The PDK used here is ASAP7 with modified .lib files: the timing, capacitance and power values were changed, while the .lef, .gds and wire RC files are unchanged. All results below are for the modified .lib, and differ from what the original PDK gives.

## src/rtl/fetch_queue.sv

```systemverilog
// Instruction buffer between fetch and decode: holds {pc, instr} pairs in a
// circular buffer, hands them to decode in order, and empties on a redirect.
module fetch_queue #(
    parameter int ADDRESS_WIDTH = 32,
    parameter int DATA_WIDTH    = 32,
    parameter int DEPTH         = 4
) (
    input  logic                       clk,
    input  logic                       rst,
    input  logic                       flush,
    input  logic                       in_valid,
    output logic                       in_ready,
    input  logic [ADDRESS_WIDTH-1:0]   in_pc,
    input  logic [DATA_WIDTH-1:0]      in_instr,
    output logic                       out_valid,
    input  logic                       out_ready,
    output logic [ADDRESS_WIDTH-1:0]   out_pc,
    output logic [ADDRESS_WIDTH-1:0]   out_pc_plus4,
    output logic [DATA_WIDTH-1:0]      out_instr,
    output logic [$clog2(DEPTH):0]     count
);

    localparam int PTR_W = $clog2(DEPTH);
    localparam int CNT_W = PTR_W + 1;
    localparam logic [CNT_W-1:0]         FULL = CNT_W'(DEPTH);
    localparam logic [DATA_WIDTH-1:0]    NOP  = DATA_WIDTH'(32'h0000_0013);
    localparam logic [ADDRESS_WIDTH-1:0] FOUR = ADDRESS_WIDTH'(4);

    logic [ADDRESS_WIDTH-1:0] pc_mem    [DEPTH];
    logic [DATA_WIDTH-1:0]    instr_mem [DEPTH];
    logic [PTR_W-1:0]         wr_ptr;
    logic [PTR_W-1:0]         rd_ptr;
    logic                     push;
    logic                     pop;

    // Readiness depends only on occupancy, so a full queue never accepts a
    // push in the same cycle as a pop.
    assign in_ready  = (count != FULL);
    assign out_valid = (count != '0);
    assign push      = in_valid & in_ready;
    assign pop       = out_valid & out_ready;

    always_comb begin
        out_pc    = '0;
        out_instr = NOP;
        if (out_valid) begin
            out_pc    = pc_mem[rd_ptr];
            out_instr = instr_mem[rd_ptr];
        end
    end

    assign out_pc_plus4 = out_pc + FOUR;

    always_ff @(posedge clk or posedge rst) begin
        if (rst) begin
            wr_ptr <= '0;
            rd_ptr <= '0;
            count  <= '0;
        end else if (flush) begin
            // Redirect: everything buffered and the pair on the input is wrong-path.
            wr_ptr <= '0;
            rd_ptr <= '0;
            count  <= '0;
        end else begin
            if (push) wr_ptr <= wr_ptr + 1'b1;
            if (pop)  rd_ptr <= rd_ptr + 1'b1;
            case ({push, pop})
                2'b10:   count <= count + 1'b1;
                2'b01:   count <= count - 1'b1;
                default: count <= count;
            endcase
        end
    end

    // Storage carries no reset; occupancy alone decides what is valid.
    always_ff @(posedge clk) begin
        if (push && !flush) begin
            pc_mem[wr_ptr]    <= in_pc;
            instr_mem[wr_ptr] <= in_instr;
        end
    end

    a_count_bound: assert property (@(posedge clk) disable iff (rst) count <= FULL);
    a_no_push_full: assert property (@(posedge clk) disable iff (rst) !(push && count == FULL));
    a_no_pop_empty: assert property (@(posedge clk) disable iff (rst) !(pop && count == '0));

endmodule

```

## config.mk

```make
export PLATFORM = asap7
export DESIGN_NAME = fetch_queue
export DESIGN_NICKNAME = d
export VERILOG_FILES = /design/src/rtl/fetch_queue.sv
export SDC_FILE = /design/constraint.sdc
export NUM_CORES = 1
export LEC_CHECK = 0
export ABC_AREA = 1
export BUFFER_PORTS_ARGS = -buffer_cell BUFx2_ASAP7_75t_R
export CAP_MARGIN = 20
export CORE_MARGIN = 0.75
export CORE_UTILIZATION = 54
export CORNER = TC
export CTS_BUF_LIST = BUFx16f_ASAP7_75t_R
export DETAILED_ROUTE_END_ITERATION = 8
export PLACE_DENSITY = 0.87
export SLEW_MARGIN = 10
export SYNTH_ARGS = -nofsm -noshare
export SYNTH_HDL_FRONTEND = slang
export SYNTH_SLANG_ARGS = --single-unit
export TC_NLDM_LIB_FILES = /design/modified/asap7sc7p5t_AO_RVT_TT_nldm_211120.lib /design/modified/asap7sc7p5t_INVBUF_RVT_TT_nldm_220122.lib /design/modified/asap7sc7p5t_OA_RVT_TT_nldm_211120.lib /design/modified/asap7sc7p5t_SIMPLE_RVT_TT_nldm_211120.lib /design/modified/asap7sc7p5t_SEQ_RVT_TT_nldm_220123.lib
```

## constraint.sdc

```tcl
# times in ps, capacitances in fF
create_clock -name clk -period 265 [get_ports clk]
set_clock_uncertainty 10 [all_clocks]
set_input_delay 26.5 -clock clk [delete_from_list [all_inputs] [get_ports clk]]
set_output_delay 26.5 -clock clk [all_outputs]
set_load 2 [all_outputs]
```

## asap7_excerpts/config.mk

```make
# From asap7/config.mk (excerpt)
# The design's config.mk overrides what is set with ?=.
export DONT_USE_CELLS          = *x1p*_ASAP7* *xp*_ASAP7*
export DONT_USE_CELLS          += SDF* ICG*
export IO_PLACER_H             ?= M4
export IO_PLACER_V             ?= M5
export PLACE_DENSITY ?= 0.60
export MIN_ROUTING_LAYER       ?= M2
export MIN_CLK_ROUTING_LAYER   ?= M4
export MAX_ROUTING_LAYER       ?= M7
```

## asap7_excerpts/tech.lef

```lef
# From asap7/lef/asap7_tech_1x_201209.lef (excerpt)
LAYER M2
  TYPE ROUTING ;
  DIRECTION HORIZONTAL ;
  WIDTH 0.018 ;
  PITCH 0.045 0.036 ;
END M2
LAYER M3
  TYPE ROUTING ;
  DIRECTION VERTICAL ;
  PITCH 0.036 ;
  WIDTH 0.018 ;
END M3
LAYER M4
  TYPE ROUTING ;
  DIRECTION HORIZONTAL ;
  PITCH 0.048 ;
  WIDTH 0.024 ;
END M4
LAYER M5
  TYPE ROUTING ;
  DIRECTION VERTICAL ;
  PITCH 0.048 ;
  WIDTH 0.024 ;
END M5
LAYER M6
  TYPE ROUTING ;
  DIRECTION HORIZONTAL ;
  PITCH 0.064 ;
  WIDTH 0.032 ;
END M6
LAYER M7
  TYPE ROUTING ;
  DIRECTION VERTICAL ;
  PITCH 0.064 ;
  WIDTH 0.032 ;
  TYPE ROUTING ;
  DIRECTION VERTICAL ;
END M7
# From asap7/lef/asap7sc7p5t_28_R_1x_220121a.lef (excerpt)
SITE asap7sc7p5t
  CLASS CORE ;
  SIZE 0.054 BY 0.270 ;
END asap7sc7p5t
```

## asap7_excerpts/setRC.tcl

```tcl
# From asap7/setRC.tcl (excerpt)
# kohm/um and fF/um, for estimates until the routed wires are extracted.
set_layer_rc -layer M2 -resistance 4.62311E-02 -capacitance 1.84542E-01
set_layer_rc -layer M3 -resistance 3.63251E-02 -capacitance 1.53955E-01
set_layer_rc -layer M4 -resistance 2.03083E-02 -capacitance 1.89434E-01
set_layer_rc -layer M5 -resistance 1.93005E-02 -capacitance 1.71593E-01
set_layer_rc -layer M6 -resistance 1.18619E-02 -capacitance 1.76146E-01
set_layer_rc -layer M7 -resistance 1.25311E-02 -capacitance 1.47030E-01
set_wire_rc -signal -resistance 3.23151E-02 -capacitance 1.73323E-01
set_wire_rc -clock -resistance 5.13971E-02 -capacitance 1.44549E-01
```

## asap7_excerpts/modified/cells.lib

```liberty
/* modified .lib: these are not the original PDK's values */
/* Excerpt of the modified library that the flow read. Cells: for some kinds of gate, the type with
   the most total area after synthesis of run 1. Some cells of the worst setup path after synthesis
   of run 1 are included. Delay tables are given for some arcs of that path, cut to the rows and
   columns near its slews and loads. Of an arc's conditions, only those that set its delay on the
   path are kept. Further tables are examples, with their first few index points only. All files
   have the units and conditions of the first. Everything else is left out. */
/* /design/modified/asap7sc7p5t_AO_RVT_TT_nldm_211120.lib (modified) */
library (asap7sc7p5t_AO_RVT_TT_nldm_211120) {
  delay_model : table_lookup;
  capacitive_load_unit (1,ff);
  leakage_power_unit : "1pW";
  time_unit : "1ps";
  voltage_unit : "1V";
  nom_voltage : 0.7;
  lu_table_template (delay_template_7x7_x1) {
    variable_1 : input_net_transition;
    variable_2 : total_output_net_capacitance;
  }
  power_lut_template (power_template_7x7_x1) {
    variable_1 : input_transition_time;
    variable_2 : total_output_net_capacitance;
  }
  cell (AO21x1_ASAP7_75t_R) {
    area : 0.08748;
    leakage_power () {
      value : 124.973;
    }
    pin (Y) {
      direction : output;
      function : "(A1 * A2) + (B)";
      max_capacitance : 46.08;
      timing () {
        related_pin : "B";
        timing_sense : positive_unate;
        timing_type : combinational;
        when : "(!A1 * A2)";
        cell_fall (delay_template_7x7_x1) {
          index_1 ("5, 10, 20, 40");
          index_2 ("0.72, 1.44");
          values ( \
            "14.7751, 16.9415", \
            "15.6615, 17.828", \
            "17.4784, 19.6305", \
            "20.5486, 22.7733" \
          );
        }
      }
      internal_power () {
        related_pin : "B";
        when : "(!A1 * !A2)";
        rise_power (power_template_7x7_x1) {
          index_1 ("5, 10");
          index_2 ("0.72, 1.44, 2.88");
          values ( \
            "0.0747933, 0.0777932, 0.0802493", \
            "0.0717149, 0.0745454, 0.0770917" \
          );
        }
      }
    }
    pin (A1) {
      direction : input;
      capacitance : 0.511543;
    }
    pin (A2) {
      direction : input;
      capacitance : 0.524418;
    }
    pin (B) {
      direction : input;
      capacitance : 0.525078;
    }
  }
}
/* /design/modified/asap7sc7p5t_INVBUF_RVT_TT_nldm_220122.lib (modified) */
library (asap7sc7p5t_INVBUF_RVT_TT_nldm_211120) {
  lu_table_template (delay_template_7x7_x1) {
    variable_1 : input_net_transition;
    variable_2 : total_output_net_capacitance;
  }
  cell (BUFx2_ASAP7_75t_R) {
    area : 0.0729;
    leakage_power () {
      value : 189.632;
    }
    pin (Y) {
      direction : output;
      function : "A";
      max_capacitance : 92.16;
      timing () {
        related_pin : "A";
        timing_sense : positive_unate;
        timing_type : combinational;
        cell_rise (delay_template_7x7_x1) {
          index_1 ("10, 20, 40, 80");
          index_2 ("1.44, 2.88");
          values ( \
            "16.0975, 18.8898", \
            "18.8765, 21.6878", \
            "23.4847, 26.384", \
            "29.7292, 32.7148" \
          );
        }
        cell_fall (delay_template_7x7_x1) {
          index_1 ("10, 20, 40");
          index_2 ("2.88, 5.76, 11.52, 23.04");
          values ( \
            "19.741, 24.2149, 32.4418, 48.4809", \
            "22.7962, 27.2132, 35.5268, 51.5579", \
            "28.4084, 32.8998, 41.1599, 57.1197" \
          );
        }
      }
    }
    pin (A) {
      direction : input;
      capacitance : 0.587707;
    }
  }
  cell (BUFx6f_ASAP7_75t_R) {
    area : 0.1458;
    pin (Y) {
      direction : output;
      function : "A";
      max_capacitance : 184.32;
      timing () {
        related_pin : "A";
        timing_sense : positive_unate;
        timing_type : combinational;
        cell_fall (delay_template_7x7_x1) {
          index_1 ("20, 40");
          index_2 ("5.76, 11.52");
          values ( \
            "19.9571, 23.1597", \
            "25.162, 28.4758" \
          );
        }
      }
    }
    pin (A) {
      direction : input;
      capacitance : 1.32316;
    }
  }
  cell (INVx1_ASAP7_75t_R) {
    area : 0.04374;
    leakage_power () {
      value : 59.3442;
    }
    pin (Y) {
      direction : output;
      function : "!A";
      max_capacitance : 46.08;
      timing () {
        related_pin : "A";
        timing_sense : negative_unate;
        timing_type : combinational;
        cell_rise (delay_template_7x7_x1) {
          index_1 ("5, 10, 20");
          index_2 ("0.72, 1.44, 2.88");
          values ( \
            "5.94015, 8.46348, 13.3949", \
            "7.48145, 9.98967, 14.8891", \
            "9.97015, 13.131, 18.2016" \
          );
        }
      }
    }
    pin (A) {
      direction : input;
      capacitance : 0.613729;
    }
  }
}
/* /design/modified/asap7sc7p5t_OA_RVT_TT_nldm_211120.lib (modified) */
library (asap7sc7p5t_OA_RVT_TT_nldm_211120) {
  lu_table_template (delay_template_7x7_x1) {
    variable_1 : input_net_transition;
    variable_2 : total_output_net_capacitance;
  }
  cell (OAI21x1_ASAP7_75t_R) {
    area : 0.11664;
    leakage_power () {
      value : 137.283;
    }
    pin (Y) {
      direction : output;
      function : "(!A1 * !A2) + (!B)";
      max_capacitance : 46.08;
      timing () {
        related_pin : "A1";
        timing_sense : negative_unate;
        timing_type : combinational;
        cell_rise (delay_template_7x7_x1) {
          index_1 ("5, 10");
          index_2 ("0.72, 1.44");
          values ( \
            "5.99233, 7.64521", \
            "6.87219, 8.54166" \
          );
        }
      }
    }
    pin (A1) {
      direction : input;
      capacitance : 1.1569;
    }
    pin (A2) {
      direction : input;
      capacitance : 0.990597;
    }
    pin (B) {
      direction : input;
      capacitance : 1.30072;
    }
  }
}
/* /design/modified/asap7sc7p5t_SIMPLE_RVT_TT_nldm_211120.lib (modified) */
library (asap7sc7p5t_SIMPLE_RVT_TT_nldm_211120) {
  lu_table_template (delay_template_7x7_x1) {
    variable_1 : input_net_transition;
    variable_2 : total_output_net_capacitance;
  }
  power_lut_template (power_template_7x7_x1) {
    variable_1 : input_transition_time;
    variable_2 : total_output_net_capacitance;
  }
  cell (AND2x2_ASAP7_75t_R) {
    area : 0.08748;
    leakage_power () {
      value : 137.803;
    }
    pin (Y) {
      direction : output;
      function : "(A * B)";
      max_capacitance : 92.16;
      timing () {
        related_pin : "A";
        timing_sense : positive_unate;
        timing_type : combinational;
        cell_rise (delay_template_7x7_x1) {
          index_1 ("5, 10, 20");
          index_2 ("1.44, 2.88, 5.76");
          values ( \
            "17.0708, 20.2186, 25.6877", \
            "18.1349, 21.2732, 26.7634", \
            "20.1629, 23.2959, 28.772" \
          );
        }
      }
    }
    pin (A) {
      direction : input;
      capacitance : 0.570325;
    }
    pin (B) {
      direction : input;
      capacitance : 0.62106;
    }
  }
  cell (NAND2x1_ASAP7_75t_R) {
    area : 0.08748;
    leakage_power () {
      value : 108.57;
    }
    pin (Y) {
      direction : output;
      function : "(!A) + (!B)";
      max_capacitance : 46.08;
      timing () {
        related_pin : "A";
        timing_sense : negative_unate;
        timing_type : combinational;
        cell_rise (delay_template_7x7_x1) {
          index_1 ("5, 10");
          index_2 ("0.72, 1.44, 2.88");
          values ( \
            "9.23562, 11.8738, 17.0193", \
            "10.7623, 13.4871, 18.6154" \
          );
        }
      }
    }
    pin (A) {
      direction : input;
      capacitance : 1.0793;
    }
    pin (B) {
      direction : input;
      capacitance : 1.07946;
    }
  }
  cell (NOR2x1_ASAP7_75t_R) {
    area : 0.08748;
    leakage_power () {
      value : 61.5471;
    }
    pin (Y) {
      direction : output;
      function : "(!A * !B)";
      max_capacitance : 46.08;
      timing () {
        related_pin : "A";
        timing_sense : negative_unate;
        timing_type : combinational;
        cell_rise (delay_template_7x7_x1) {
          index_1 ("5, 10, 20");
          index_2 ("0.72, 1.44");
          values ( \
            "7.21701, 9.39869", \
            "8.38622, 10.5851", \
            "10.2426, 12.6894" \
          );
        }
      }
      internal_power () {
        related_pin : "B";
        rise_power (power_template_7x7_x1) {
          index_1 ("5, 10, 20");
          index_2 ("0.72, 1.44");
          values ( \
            "0.148253, 0.151158", \
            "0.143552, 0.148023", \
            "0.140325, 0.142708" \
          );
        }
      }
    }
    pin (A) {
      direction : input;
      capacitance : 0.89121;
    }
    pin (B) {
      direction : input;
      capacitance : 0.90529;
    }
  }
  cell (OR3x1_ASAP7_75t_R) {
    area : 0.08748;
    leakage_power () {
      value : 71.1263;
    }
    pin (Y) {
      direction : output;
      function : "(A) + (B) + (C)";
      max_capacitance : 46.08;
      timing () {
        related_pin : "A";
        timing_sense : positive_unate;
        timing_type : combinational;
        cell_rise (delay_template_7x7_x1) {
          index_1 ("5, 10, 20");
          index_2 ("0.72, 1.44");
          values ( \
            "9.18024, 11.2918", \
            "10.3365, 12.4441", \
            "12.3202, 14.4329" \
          );
        }
      }
    }
    pin (A) {
      direction : input;
      capacitance : 0.573764;
    }
    pin (B) {
      direction : input;
      capacitance : 0.53647;
    }
    pin (C) {
      direction : input;
      capacitance : 0.536748;
    }
  }
  cell (TIEHIx1_ASAP7_75t_R) {
    area : 0.04374;
    leakage_power () {
      value : 0.719003;
    }
    pin (H) {
      direction : output;
      function : "1";
    }
  }
  cell (XOR2x2_ASAP7_75t_R) {
    area : 0.16038;
    leakage_power () {
      value : 227.33;
    }
    pin (Y) {
      direction : output;
      function : "(A * !B) + (!A * B)";
      max_capacitance : 92.16;
      timing () {
        related_pin : "A";
        timing_sense : positive_unate;
        timing_type : combinational;
        when : "!B";
        cell_rise (delay_template_7x7_x1) {
          index_1 ("5, 10, 20");
          index_2 ("1.44, 2.88, 5.76");
          values ( \
            "17.246, 20.1708, 25.1835", \
            "18.1491, 21.072, 26.0846", \
            "19.8237, 22.7329, 27.7281" \
          );
        }
      }
    }
    pin (A) {
      direction : input;
      capacitance : 0.930045;
    }
    pin (B) {
      direction : input;
      capacitance : 0.981751;
    }
  }
}
/* /design/modified/asap7sc7p5t_SEQ_RVT_TT_nldm_220123.lib (modified) */
library (asap7sc7p5t_SEQ_RVT_TT_nldm_220123) {
  lu_table_template (delay_template_7x7) {
    variable_1 : input_net_transition;
    variable_2 : total_output_net_capacitance;
  }
  power_lut_template (passive_power_template_7x1) {
    variable_1 : input_transition_time;
  }
  cell (DFFASRHQNx1_ASAP7_75t_R) {
    area : 0.37908;
    pin (QN) {
      direction : output;
      function : "IQN";
      max_capacitance : 46.08;
      timing () {
        related_pin : "CLK";
        timing_sense : non_unate;
        timing_type : rising_edge;
        cell_fall (delay_template_7x7) {
          index_1 ("5, 10, 20");
          index_2 ("0.72, 1.44, 2.88");
          values ( \
            "44.4689, 49.413, 57.1337", \
            "45.9236, 50.8792, 58.6036", \
            "48.7774, 53.7344, 61.4603" \
          );
        }
      }
    }
    pin (CLK) {
      direction : input;
      capacitance : 0.546221;
    }
    pin (D) {
      direction : input;
      capacitance : 0.662781;
    }
    pin (RESETN) {
      direction : input;
      capacitance : 0.872952;
    }
    pin (SETN) {
      direction : input;
      capacitance : 1.27375;
    }
    ff (IQN,IQNN) {
      clear : "!SETN";
      clocked_on : "CLK";
      next_state : "!D";
      preset : "!RESETN";
    }
  }
  cell (DFFHQNx1_ASAP7_75t_R) {
    area : 0.2916;
    leakage_power () {
      value : 257.305;
    }
    pin (QN) {
      direction : output;
      function : "IQN";
      max_capacitance : 46.08;
    }
    pin (CLK) {
      direction : input;
      capacitance : 0.560188;
      internal_power () {
        when : "(!D * !QN)";
        fall_power (passive_power_template_7x1) {
          index_1 ("5, 10, 20");
          values ( \
            "0.378732, 0.376467, 0.372574" \
          );
        }
      }
    }
    pin (D) {
      direction : input;
      capacitance : 0.65941;
    }
    ff (IQN,IQNN) {
      clocked_on : "CLK";
      next_state : "!D";
    }
  }
}
```

The following results are with the modified .lib, not the original.
Use of the excerpt's cells after synthesis of run 1
- instances and area (library cell ; count ; area (um^2)):
    DFFHQNx1 ; 256 ; 74.650
    NOR2x1 ; 419 ; 36.654
    AO21x1 ; 395 ; 34.555
    OAI21x1 ; 92 ; 10.731
    BUFx2 ; 65 ; 4.738
    INVx1 ; 78 ; 3.412
    DFFASRHQNx1 ; 7 ; 2.654
    NAND2x1 ; 26 ; 2.274
    XOR2x2 ; 12 ; 1.925
    AND2x2 ; 17 ; 1.487
    BUFx6f ; 6 ; 0.875
    OR3x1 ; 4 ; 0.350
    TIEHIx1 ; 1 ; 0.044
    other types (20) ; 193 ; 22.278
    all cells ; 1571 ; 196.626

Worst setup path after synthesis of run 1, arc by arc
Ideal clock, no wire load.
- path kind: reg-to-output
- launch clock arrival: 0.0 ps
- arcs (library cell ; arc ; edge in and out ; slew at the input (ps) ; load capacitance (fF) ; arc delay (ps) ; arrival at the output (ps)):
    DFFASRHQNx1 ; CLK->QN ; rise->fall ; 0.0 ; 1.32 ; 47.1 ; 47.1
    BUFx6f ; A->Y ; fall->fall ; 22.7 ; 10.27 ; 23.2 ; 70.3
    BUFx3 ; A->Y ; fall->fall ; 14.1 ; 10.59 ; 26.6 ; 97.0
    BUFx3 ; A->Y ; fall->fall ; 23.8 ; 10.09 ; 29.0 ; 126.0
    BUFx2 ; A->Y ; fall->fall ; 23.0 ; 5.31 ; 27.4 ; 153.3
    BUFx2 ; A->Y ; fall->fall ; 19.0 ; 6.11 ; 27.4 ; 180.8
    AO21x1 ; B->Y ; fall->fall ; 21.1 ; 0.53 ; 17.1 ; 197.8
    AO21x1 ; B->Y ; fall->fall ; 6.2 ; 1.02 ; 15.9 ; 213.7
    AOI21x1 ; A1->Y ; fall->rise ; 8.5 ; 2.59 ; 12.9 ; 226.6
    BUFx2 ; A->Y ; rise->rise ; 23.9 ; 2.00 ; 20.9 ; 247.5
- arrival time: 247.5 ps
- required time: 228.5 ps
- slack: -19.0 ps

The following results are with the modified .lib, not the original.
==> flow_metrics.py, run 1 <==
metrics = {
    "synth": {
        "synth_cell_type_count": 33,
        "synth_seq_cells": 263,
        "yosys.area.top_type": "DFFHQNx1",
        "ys_warn_count": 1,
        "netlist_area_um2": 197,
        "seq_area_frac_synth_pct": 39.3,
        "avgSynthCellArea_um2": 0.125,
        "synth_top_area_share_pct": 38.0,
        "synth.area.top_cells": "DFFHQNx1 (38%), NOR2x1 (19%), AO21x1 (18%)",
        "syn-instance-count": 1571,
    },
    "placed_design": {
        "portBuffers": 169,
        "place_congestion": 0.583,
        "place_ws_ps": -38.8,
        "dpl.hpwl_mm": 2.78,
    },
    "setup_path": {
        "path_common_cell": "NOR2x1",
        "cp.required_ps": 229,
        "critPathSlowestCell": "DFFASRHQNx1",
        "worst_path_largest_cell_delay_ps": 58,
        "path_buf_inv": 4,
        "critPathTopFamily": "simple AND/OR/NAND/NOR gates",
        "worst-path-max-fanout": 10,
        "startpoint_type": "flop",
        "arrival_ps": 326,
        "path_cells": "AND3x1, BUFx6f, BUFx6f, NOR2x1, NAND2x1, NOR2x1, NAND2x1, NOR2x1, INVx1, NOR2x1, NOR2x2, BUFx6f",
        "end_kind": "primary output",
        "crit_type": "flop to primary output",
    },
    "cts": {
        "clockBufferDepth": 3,
        "cts-root-buf": "BUFx16f",
        "ctsHtreeMaxLevel": 1,
        "clk_pin_slew_ps": 18,
        "clk_latency_ps": 59,
        "clock_sinks": 263,
        "tritoncts": "built",
        "numCtsBuffers": 16,
    },
    "worst_hold_path": {
        "hp-class": "input pin to flop",
    },
    "floorplan": {
        "dieArea_um2": 424,
        "die_w_um": 20.6,
        "die_y_um": 20.6,
        "ios": 170,
        "core_region_area_um2": 360,
        "initial_utilization_pct": 54.6,
        "row_count": 70,
    },
    "route": {
        "first_iter_violations": 289,
        "postRouteWirelength_mm": 4.40,
        "vias_per_cell": 7.11,
        "firstDrtPassIters": 4,
        "wl_per_cell_um": 2.08,
        "vias": 15000,
        "dr_wl_m4_um": 464,
        "wl_m2_mm": 1.50,
        "drtAntennaViolNets": 0,
        "drc": 0,
        "wl_m3_mm": 2.35,
    },
    "finish": {
        "utilization_pct": 68.0,
        "final_cell_mix": "NOR2x1 (401), AO21x1 (394), BUFx2 (281)",
        "final_common_cell": "NOR2x1",
        "nets": 2030,
        "area_growth_pct": 24.6,
        "drive_gt1_share_pct": 31.7,
        "fillers": 1477,
        "insertedDiodeCount": 0,
    },
    "pwr": {
        "p_sw_mw": 2.24,
        "total_power_mw": 5.18,
        "power_frac_clock_pct": 16.2,
        "p_leak_nw": 257,
        "swShare_pct": 43.3,
        "ir_drop_v": 0.00747,
        "p_int_mw": 2.94,
        "p_per_area_nw_per_um2": 21100,
        "p_comb_share_pct": 49.9,
        "seqPwrFrac_pct": 33.9,
    },
    "grt": {
        "grt_pass1_vias": 14400,
        "grt.total_usage_pct": 12.2,
        "grt_first_pass_wirelength_mm": 6.98,
        "grt_max_degree": 70,
        "grt_overflow": 0,
    },
    "sta": {
        "rsz0062_at_grt": "true",
        "relSlewSlack_pct": 68.4,
        "holdWs_ps": 2.32,
        "finalHoldViolCount": 0,
        "fin_crit_sh_pct": 137,
        "setup_viol": 121,
        "timing.final.ws_setup_ps": -97.5,
        "period_minus_slack_ps": 363,
        "tightest_slew_ps": 101,
        "timing.fmax_ghz": 2.76,
        "slew_violations": 0,
    },
    "status": {
        "outcome": "complete, but fails checks",
        "violations": "setup timing",
    },
    "flow_run": {
        "max_cap_viol_count": 0,
    },
}
[worst min-delay path: stages]
cell and delay [ps]:
BUFx2 13, BUFx2 14, BUFx2 17, AO21x1 15
[cells by family (layout without fill, tap and decap cells)]
logic type | Yosys count | after routing | synth area share, %
flops | 263 | 263 | 39.3
simple gates | 504 | 504 | 23.4
other cells | 1 | 7 | 0.0222
buf+inv | 201 | 594 | 7.04
compound gates | 586 | 586 | 28.9
xor+xnor | 16 | 16 | 1.32
[Yosys cell counts, drive strengths merged]
master / number
AND4: 1
OR3: 4
AOI21: 66
DFFHQN: 256
OA22: 1
XOR2: 14
AO21: 395
NOR3: 8
TIEHI: 1
AND5: 3
NAND2: 35
INV: 86
XNOR2: 2
NOR2: 431
BUF: 115
AND3: 4
OAI21: 92
OR2: 1
OAI22: 10
AND2: 17
DFFASRHQN: 7
OA21: 22
[power by group through the flow]
stage / Clock (mW) / Sequential, mW / Combinational (mW)
finish: 0.839 / 1.75 / 2.59
global route: 0.875 / 1.78 / 2.71
CTS: 0.841 / 1.75 / 2.49
detailed placement: 0 / 1.76 / 2.32
global placement: 0 / 1.75 / 2.28
floorplan: 0 / 1.72 / 1.78
[worst paths after layout]
path	cells after the start	from	end	slack (ps)
worst min register to register	2	instr_mem[1][6]$_DFFE_PP_	instr_mem[1][6]$_DFFE_PP_	44
worst min-delay path	4	in_pc[0]	pc_mem[0][0]$_DFFE_PP_	2
max in group asynchronous	5	rst	wr_ptr[1]$_DFFE_PP0P_	223
min in group asynchronous	5	rst	rd_ptr[0]$_DFFE_PP0P_	5
worst max register to register	8	count[2]$_DFFE_PP0P_	instr_mem[0][2]$_DFFE_PP_	-12
worst max-delay path	12	count[0]$_DFFE_PP0P_	out_pc_plus4[27]	-98
[timing repair]
action | in CTS | in global routing
pin swaps | 44 | 49
setup buffers | 18 | 3
endpoints found under the setup margin | 97 | 195
resized for setup | 101 | 60
hold buffers | 153 | 3
gates cloned | 6 | 1
endpoints found under the hold margin | 267 | 5
[sequential cells by signal (all words and copies together), names as in the netlist]
signal / count
pc_mem: 128
wr_ptr: 2
rd_ptr: 2
count: 3
instr_mem: 128
[area by class of cell]
class / instances / area, µm² / area share (%)
Inverter: 86 / 4.14 / 1.69
Timing Repair inverter: 1 / 0.117 / 0.0476
Clock buffer: 17 / 5.45 / 2.22
Tap cell: 140 / 4.08 / 1.67
Timing Repair Buffer: 480 / 45.6 / 18.6
Multi-Input combinational cell: 1106 / 107 / 43.7
Tie cell: 7 / 0.306 / 0.125
Sequential cell: 263 / 77.3 / 31.5
Clock inverter: 10 / 0.904 / 0.369
[per-stage QoR]
step | cells | cell area, µm² | TNS (ps)
3_3_place_gp | 1900 | 219 | -781
3_5_place_dp | 1900 | 219 | -869
2_1_floorplan | 1577 | 198 | -94.8
6_report | 2110 | 245 | -4696
4_1_cts | 2104 | 242 | -4508
5_1_grt | 2110 | 245 | -5647
[routing by layer]
metal	track usage (%)	part of all wire, %	vias to the layer above
M3	27.6	53	965
M5	1.88	2.1	0
M7	0	0	-
M1	-	-	5912
M6	0	0	0
M4	2.08	11	108
M2	27.2	34	8011
(Power assumes the default switching activity.)
==> run 2, diff against run 1 <==
ABC_AREA = default   (was 1)
CORE_UTILIZATION = 53   (was 54)
PLACE_DENSITY = 0.86   (was 0.87)
The following results are with the modified .lib, not the original.
==> run 2 against run 1 <==
  * The flow finishes with violations (hold timing, setup timing)
  * Largest cell class unchanged
  * Critical path type unchanged
  * Combinational power decreased by 26%
  * Final area increased by 3.0%
  * Via count increased by 3.9%
  * Final cell count decreased by 2.1%
==> flow_metrics.py, run 2 <==
metrics = {
    "status": {
        "outcome": "complete, but fails checks",
        "violations": "hold timing, setup timing",
    },
    "floorplan": {
        "initial_utilization_pct": 54.0,
        "core_region_area_um2": 341,
        "die_w_um": 20.1,
        "die_y_um": 20.1,
        "dieArea_um2": 405,
        "ios": 170,
        "row_count": 68,
    },
    "grt": {
        "grt_pass1_vias": 13800,
        "grt_overflow": 0,
        "grt.total_usage_pct": 12.2,
        "grt_first_pass_wirelength_mm": 6.65,
        "grt_max_degree": 61,
    },
    "setup_path": {
        "cp.required_ps": 229,
        "ff2ff_setup_slack_ps": -24,
        "worst-path-max-fanout": 8,
        "path_cells": "BUFx6f, BUFx4f, NAND2x1, OA211x2, OA22x2, AND4x2, AND4x2, AND4x1, OA21x2, BUFx6f",
        "end_kind": "primary output",
        "rr_startpoint": "count[1]$_DFFE_PP0P_",
        "rr_worst_depth": 11,
        "critPathSlowestCell": "DFFASRHQNx1",
        "crit_type": "flop to primary output",
        "arrival_ps": 354,
        "critPathTopFamily": "simple AND/OR/NAND/NOR gates",
        "r2r-end": "instr_mem[0][26]$_DFFE_PP_",
        "path_buf_inv": 3,
        "startpoint_type": "flop",
        "worst_path_largest_cell_delay_ps": 52,
    },
    "sta": {
        "timing.fmax_ghz": 2.56,
        "timing.final.ws_setup_ps": -125,
        "setup_viol": 284,
        "holdWs_ps": -0.791,
        "fin_crit_sh_pct": 147,
        "slew_violations": 0,
        "relSlewSlack_pct": 76.5,
        "rsz0062_at_grt": "true",
        "finalHoldViolCount": 4,
        "period_minus_slack_ps": 390,
        "tightest_slew_ps": 75.3,
    },
    "finish": {
        "fillers": 1142,
        "reg_top3": "instr_mem (128), pc_mem (128), count (3)",
        "drive_gt1_share_pct": 47.1,
        "fin_area_um2": 252,
        "area_growth_pct": 37.1,
        "final_cell_mix": "AO21x1 (275), BUFx2 (260), DFFHQNx1 (256)",
        "insertedDiodeCount": 0,
        "nets": 1992,
        "stdcell_count": 2065,
        "final_common_cell": "AO21x1",
    },
    "synth": {
        "synthXorXnorAreaFrac_pct": 1.57,
        "synth-compound-area-share_pct": 25.2,
        "syn-instance-count": 1481,
        "synth_common_cells": "AO21x1 (275), NOR2x1 (262), DFFHQNx1 (256)",
        "synth_cell_type_count": 32,
        "netlist_area_um2": 184,
        "yosys.area.top_type": "DFFHQNx1",
        "yosys.area_share.simple_pct": 23.3,
        "synth_top_area_share_pct": 40.6,
        "synth.area.top_cells": "DFFHQNx1 (41%), AO21x1 (13%), NOR2x1 (12%)",
        "synth.most_common_cell": "AO21x1",
        "synth_comb_area_leader": "compound AO/OA/AOI/OAI gates",
        "async_flop_share_pct": 2.66,
        "seq_area_frac_synth_pct": 42.0,
        "synth_seq_cells": 263,
        "ys_warn_count": 1,
        "avgSynthCellArea_um2": 0.124,
        "synth_ff_type": "DFFHQNx1",
        "synthAdderAreaFrac_pct": 0,
    },
    "worst_hold_path": {
        "holdPathStages": 4,
        "hp-start": "in_instr[18]",
        "hp-class": "input pin to flop",
        "min_to": "instr_mem[1][18]$_DFFE_PP_",
    },
    "pwr": {
        "ir_drop_v": 0.00576,
        "p_per_area_nw_per_um2": 16800,
        "seqPwrFrac_pct": 35.7,
        "total_power_mw": 4.23,
        "power_frac_clock_pct": 18.9,
        "swShare_pct": 40.3,
        "p_sw_mw": 1.70,
        "p_int_mw": 2.53,
        "p_comb_share_pct": 45.4,
        "p_leak_nw": 315,
    },
    "route": {
        "dr_wl_m4_um": 685,
        "wl_m2_mm": 1.61,
        "drtAntennaViolNets": 0,
        "drc": 0,
        "wl_per_cell_um": 2.54,
        "postRouteWirelength_mm": 5.24,
        "vias": 15600,
        "first_iter_violations": 375,
        "vias_per_cell": 7.54,
        "wl_m3_mm": 2.78,
        "firstDrtPassIters": 4,
    },
    "placed_design": {
        "place_congestion": 0.583,
        "placed_area_um2": 206,
        "dp_cells": 1807,
        "place_ws_ps": -67.1,
        "dpl.hpwl_mm": 2.51,
        "portBuffers": 169,
    },
    "cts": {
        "cts-root-buf": "BUFx16f",
        "ctsHtreeMaxLevel": 1,
        "clk_pin_slew_ps": 17,
        "clk_latency_ps": 59,
        "numCtsBuffers": 15,
        "tritoncts": "built",
        "clockBufferDepth": 3,
        "clock_sinks": 263,
    },
    "flow_run": {
        "max_cap_viol_count": 0,
    },
}
[run 2: changes by cell type in the layout (fill, tap and decap cells not counted), sizes merged, moves of 17 or more]
cell,previous run,this run
AO21,395,275
AOI21,66,6
OA211,0,116
NOR2,431,262
OA21,22,53
OAI21,92,9
OR2,1,24
INV,96,134
BUF,497,552
AND3,4,21
NAND2,35,120
[run 2: logic make-up (layout without fill, tap and decap cells)]
group | after synthesis | after routing
compound gates | 469 | 469
xor+xnor | 18 | 18
other cells | 1 | 7
simple gates | 485 | 485
flops | 263 | 263
buf+inv | 245 | 687
[run 2: worst reg2reg max path, stage delays in order, from the launching register on]
cell and delay [ps]:
DFFASRHQNx1 55, BUFx3 19, BUFx6f 14, INVx3 6
OR3x1 24, AND3x4 26, BUFx6f 16, AND3x4 32
BUFx12f 21, BUFx12f 28, NOR2x1 15, AO21x1 14
[run 2: final cells by class]
type	count	area (µm²)	share of cell area, %
Inverter	127	5.77	2.29
Multi-Input combinational cell	972	98.4	39.0
Sequential cell	263	77.3	30.6
Clock inverter	8	0.816	0.324
Tap cell	136	3.97	1.57
Clock buffer	15	4.81	1.91
Tie cell	7	0.306	0.121
Timing Repair Buffer	537	60.9	24.1
[run 2: power groups by stage]
stage	registers, mW	clock network (mW)	logic [mW]
floorplan	1.45	0	1.17
global placement	1.47	0	1.49
detailed placement	1.48	0	1.51
CTS	1.47	0.792	1.73
global route	1.53	0.827	1.99
finish	1.51	0.801	1.92
[run 2: through the flow]
step / setup TNS, ps / hold slack, ps / utilization [%]
5_1_grt: -9537 / -3.61 / 74.0
6_report: -8463 / -0.791 / 74.0
3_5_place_dp: -1286 / 30.8 / 60.5
2_1_floorplan: -1920 / 13.4 / -
3_3_place_gp: -1214 / 30.7 / 60.5
4_1_cts: -5663 / 0.158 / 68.4
[run 2: worst max-delay path by stage]
stage | end | start | depth (start not counted)
after global placement | out_pc_plus4[24] | rd_ptr[0]$_DFFE_PP0P_ | 10
after CTS | out_pc_plus4[24] | rd_ptr[0]$_DFFE_PP0P_ | 10
after floorplan | out_pc_plus4[24] | count[2]$_DFFE_PP0P_ | 10
after global routing | out_pc_plus4[30] | rd_ptr[0]$_DFFE_PP0P_ | 12
after detailed placement | out_pc_plus4[31] | rd_ptr[0]$_DFFE_PP0P_ | 10
final | out_pc_plus4[24] | rd_ptr[0]$_DFFE_PP0P_ | 10
[run 2: what timing repair did]
item	in CTS	in global routing
gates resized for setup	157	234
gates cloned	20	35
endpoints found under the setup margin	101	299
hold endpoints to repair	270	2
hold buffers	143	1
setup buffers	16	23
pin swaps	26	35
[run 2: metal layers]
metal  GRT usage, %  vias up  part of all wire (%)
M7                0        -                 0.019
M2             26.6     8288                    31
M1                -     5736                     -
M6                0        2                     0
M3             27.8     1375                    53
M5             2.02        2                   3.2
M4             2.25      175                    13
==> run 3, diff against run 2 <==
==> constraint.sdc (replaced) <==
# times in ps, capacitances in fF
create_clock -name clk -period 265 [get_ports clk]
set_clock_uncertainty 10 [all_clocks]
set_input_delay 53 -clock clk [delete_from_list [all_inputs] [get_ports clk]]
set_output_delay 53 -clock clk [all_outputs]
set_load 2 [all_outputs]
The following results are with the modified .lib, not the original.
==> run 3 against run 2 <==
  * The flow finishes with violations (setup timing)
  * Clock power up 7.0%
  * First-iteration DRC count down 1.3%
  * Maximum frequency down 7.5%
  * Final cell count down 5.8%
  * Power down 3.4%
  * Critical path depth up 2
  * Highest routed layer is now M5
==> flow_metrics.py, run 3 (same netlist as run 2, synthesis figures left out) <==
metrics = {
    "route": {
        "dr_wl_m4_um": 395,
        "vias": 13600,
        "wl_per_cell_um": 2.00,
        "wl_m2_mm": 1.39,
        "drc": 0,
        "first_iter_violations": 370,
        "postRouteWirelength_mm": 3.88,
        "firstDrtPassIters": 4,
        "wl_m3_mm": 1.96,
        "vias_per_cell": 7.00,
        "drtAntennaViolNets": 0,
    },
    "cts": {
        "ctsHtreeMaxLevel": 1,
        "clk_pin_slew_ps": 16,
        "clk_latency_ps": 60,
        "tritoncts": "built",
        "cts-root-buf": "BUFx16f",
        "clockBufferDepth": 3,
        "numCtsBuffers": 16,
        "clock_sinks": 263,
    },
    "finish": {
        "reg_top3": "instr_mem (128), pc_mem (128), count (3)",
        "fin_area_um2": 228,
        "area_growth_pct": 23.6,
        "final_cell_mix": "AO21x1 (272), NOR2x1 (261), DFFHQNx1 (256)",
        "final_common_cell": "AO21x1",
        "nets": 1868,
        "drive_gt1_share_pct": 41.0,
        "insertedDiodeCount": 0,
    },
    "grt": {
        "use_m2_pct": 25.1,
        "grt_max_degree": 89,
        "grt_pass1_vias": 12800,
        "top_usage_layer": "M2",
        "grt_overflow": 0,
        "grt_util_m3_pct": 23.8,
        "grt.total_usage_pct": 11.0,
        "use_m4_pct": 2.17,
        "grt_first_pass_wirelength_mm": 6.04,
    },
    "setup_path": {
        "cp.required_ps": 202,
        "worst-path-max-fanout": 8,
        "crit_type": "flop to primary output",
        "end_kind": "primary output",
        "path_common_cell": "BUFx6f",
        "critPathSlowestCell": "DFFASRHQNx1",
        "worst_path_largest_cell_delay_ps": 53,
        "ff2ff_setup_slack_ps": -49,
        "path_buf_inv": 5,
        "startpoint_type": "flop",
        "critPathTopFamily": "buffers and inverters",
        "path_cells": "BUFx6f, BUFx12f, NAND2x1, OA211x2, AO32x1, AND4x2, BUFx6f, AND4x2, BUFx6f, AOI21x1, NOR2x1, BUFx2",
        "arrival_ps": 359,
    },
    "status": {
        "outcome": "complete, but fails checks",
        "violations": "setup timing",
    },
    "sta": {
        "timing.fmax_ghz": 2.37,
        "fin_crit_sh_pct": 159,
        "slew_violations": 0,
        "timing.final.ws_setup_ps": -157,
        "setup_viol": 231,
        "finalHoldViolCount": 0,
        "period_minus_slack_ps": 422,
        "relSlewSlack_pct": 34.3,
        "rsz0062_at_grt": "true",
        "tightest_slew_ps": 210,
    },
    "pwr": {
        "p_leak_nw": 244,
        "ir_drop_v": 0.00704,
        "total_power_mw": 4.09,
        "p_per_area_nw_per_um2": 18000,
    },
    "placed_design": {
        "portBuffers": 169,
        "placed_area_um2": 209,
        "dpl.hpwl_mm": 2.49,
        "place_congestion": 0.558,
    },
    "floorplan": {
        "ios": 170,
        "die_w_um": 20.1,
        "initial_utilization_pct": 54.0,
        "dieArea_um2": 405,
        "row_count": 68,
        "die_y_um": 20.1,
        "core_region_area_um2": 341,
    },
    "flow_run": {
        "max_cap_viol_count": 0,
    },
    "worst_hold_path": {
        "hp-class": "input pin to flop",
    },
}
[run 3: layer usage]
layer / vias up / part of all wire, %
M1: 5494 / -
M2: 7177 / 36
M3: 796 / 50
M4: 142 / 10
M5: 0 / 3.6
M6: 0 / 0
M7: - / 0
[run 3: layout make-up]
cell class	instances	area [µm²]
Multi-Input combinational cell	972	94.7
Timing Repair Buffer	412	38.8
Tap cell	136	3.97
Clock inverter	11	1.14
Fill cell	1528	114
Clock buffer	17	5.45
Inverter	127	5.80
Tie cell	7	0.306
Sequential cell	263	77.3
[run 3: path summary, 6_finish.rpt]
check / startpoint / endpoint / depth (start not counted)
max: rd_ptr[0]$_DFFE_PP0P_ / out_pc_plus4[25] / 12
min: in_instr[8] / instr_mem[3][8]$_DFFE_PP_ / 2
max reg2reg: count[1]$_DFFE_PP0P_ / pc_mem[2][7]$_DFFE_PP_ / 8
min reg2reg: pc_mem[1][15]$_DFFE_PP_ / pc_mem[1][15]$_DFFE_PP_ / 2
max in group asynchronous: rst / count[1]$_DFFE_PP0P_ / 3
min in group asynchronous: rst / wr_ptr[0]$_DFFE_PP0P_ / 3
[run 3: power breakdown]
| group | leakage [nW] | total (mW) | internal [mW] | switching [mW] |
|---|---|---|---|---|
| combinational | 164 | 1.76 | 0.936 | 0.826 |
| clock | 13.3 | 0.857 | 0.374 | 0.483 |
| sequential | 66.7 | 1.47 | 1.18 | 0.283 |
[run 3: timing repair]
item                                    CTS  global route
gates cloned                              0             7
gates resized for setup                  26           130
setup buffers                             0            13
endpoints found under the setup margin  173           279
endpoints found under the hold margin   131            20
hold buffers                             41            10
pin swaps                                 1            29
[run 3: through the flow]
step                      hold WS [ps]  TNS [ps]  utilization (%)  setup slack, ps  instances
after floorplan                   39.9     -2624                -            -92.6       1487
after global placement            43.9     -3054             61.3            -87.7       1846
after detailed placement          44.1     -3278             61.3            -92.6       1846
after CTS                       0.0265     -8818             64.3             -151       1915
after global routing             -2.44    -13098             66.7             -161       1945
final                             1.48    -12302             66.7             -157       1945
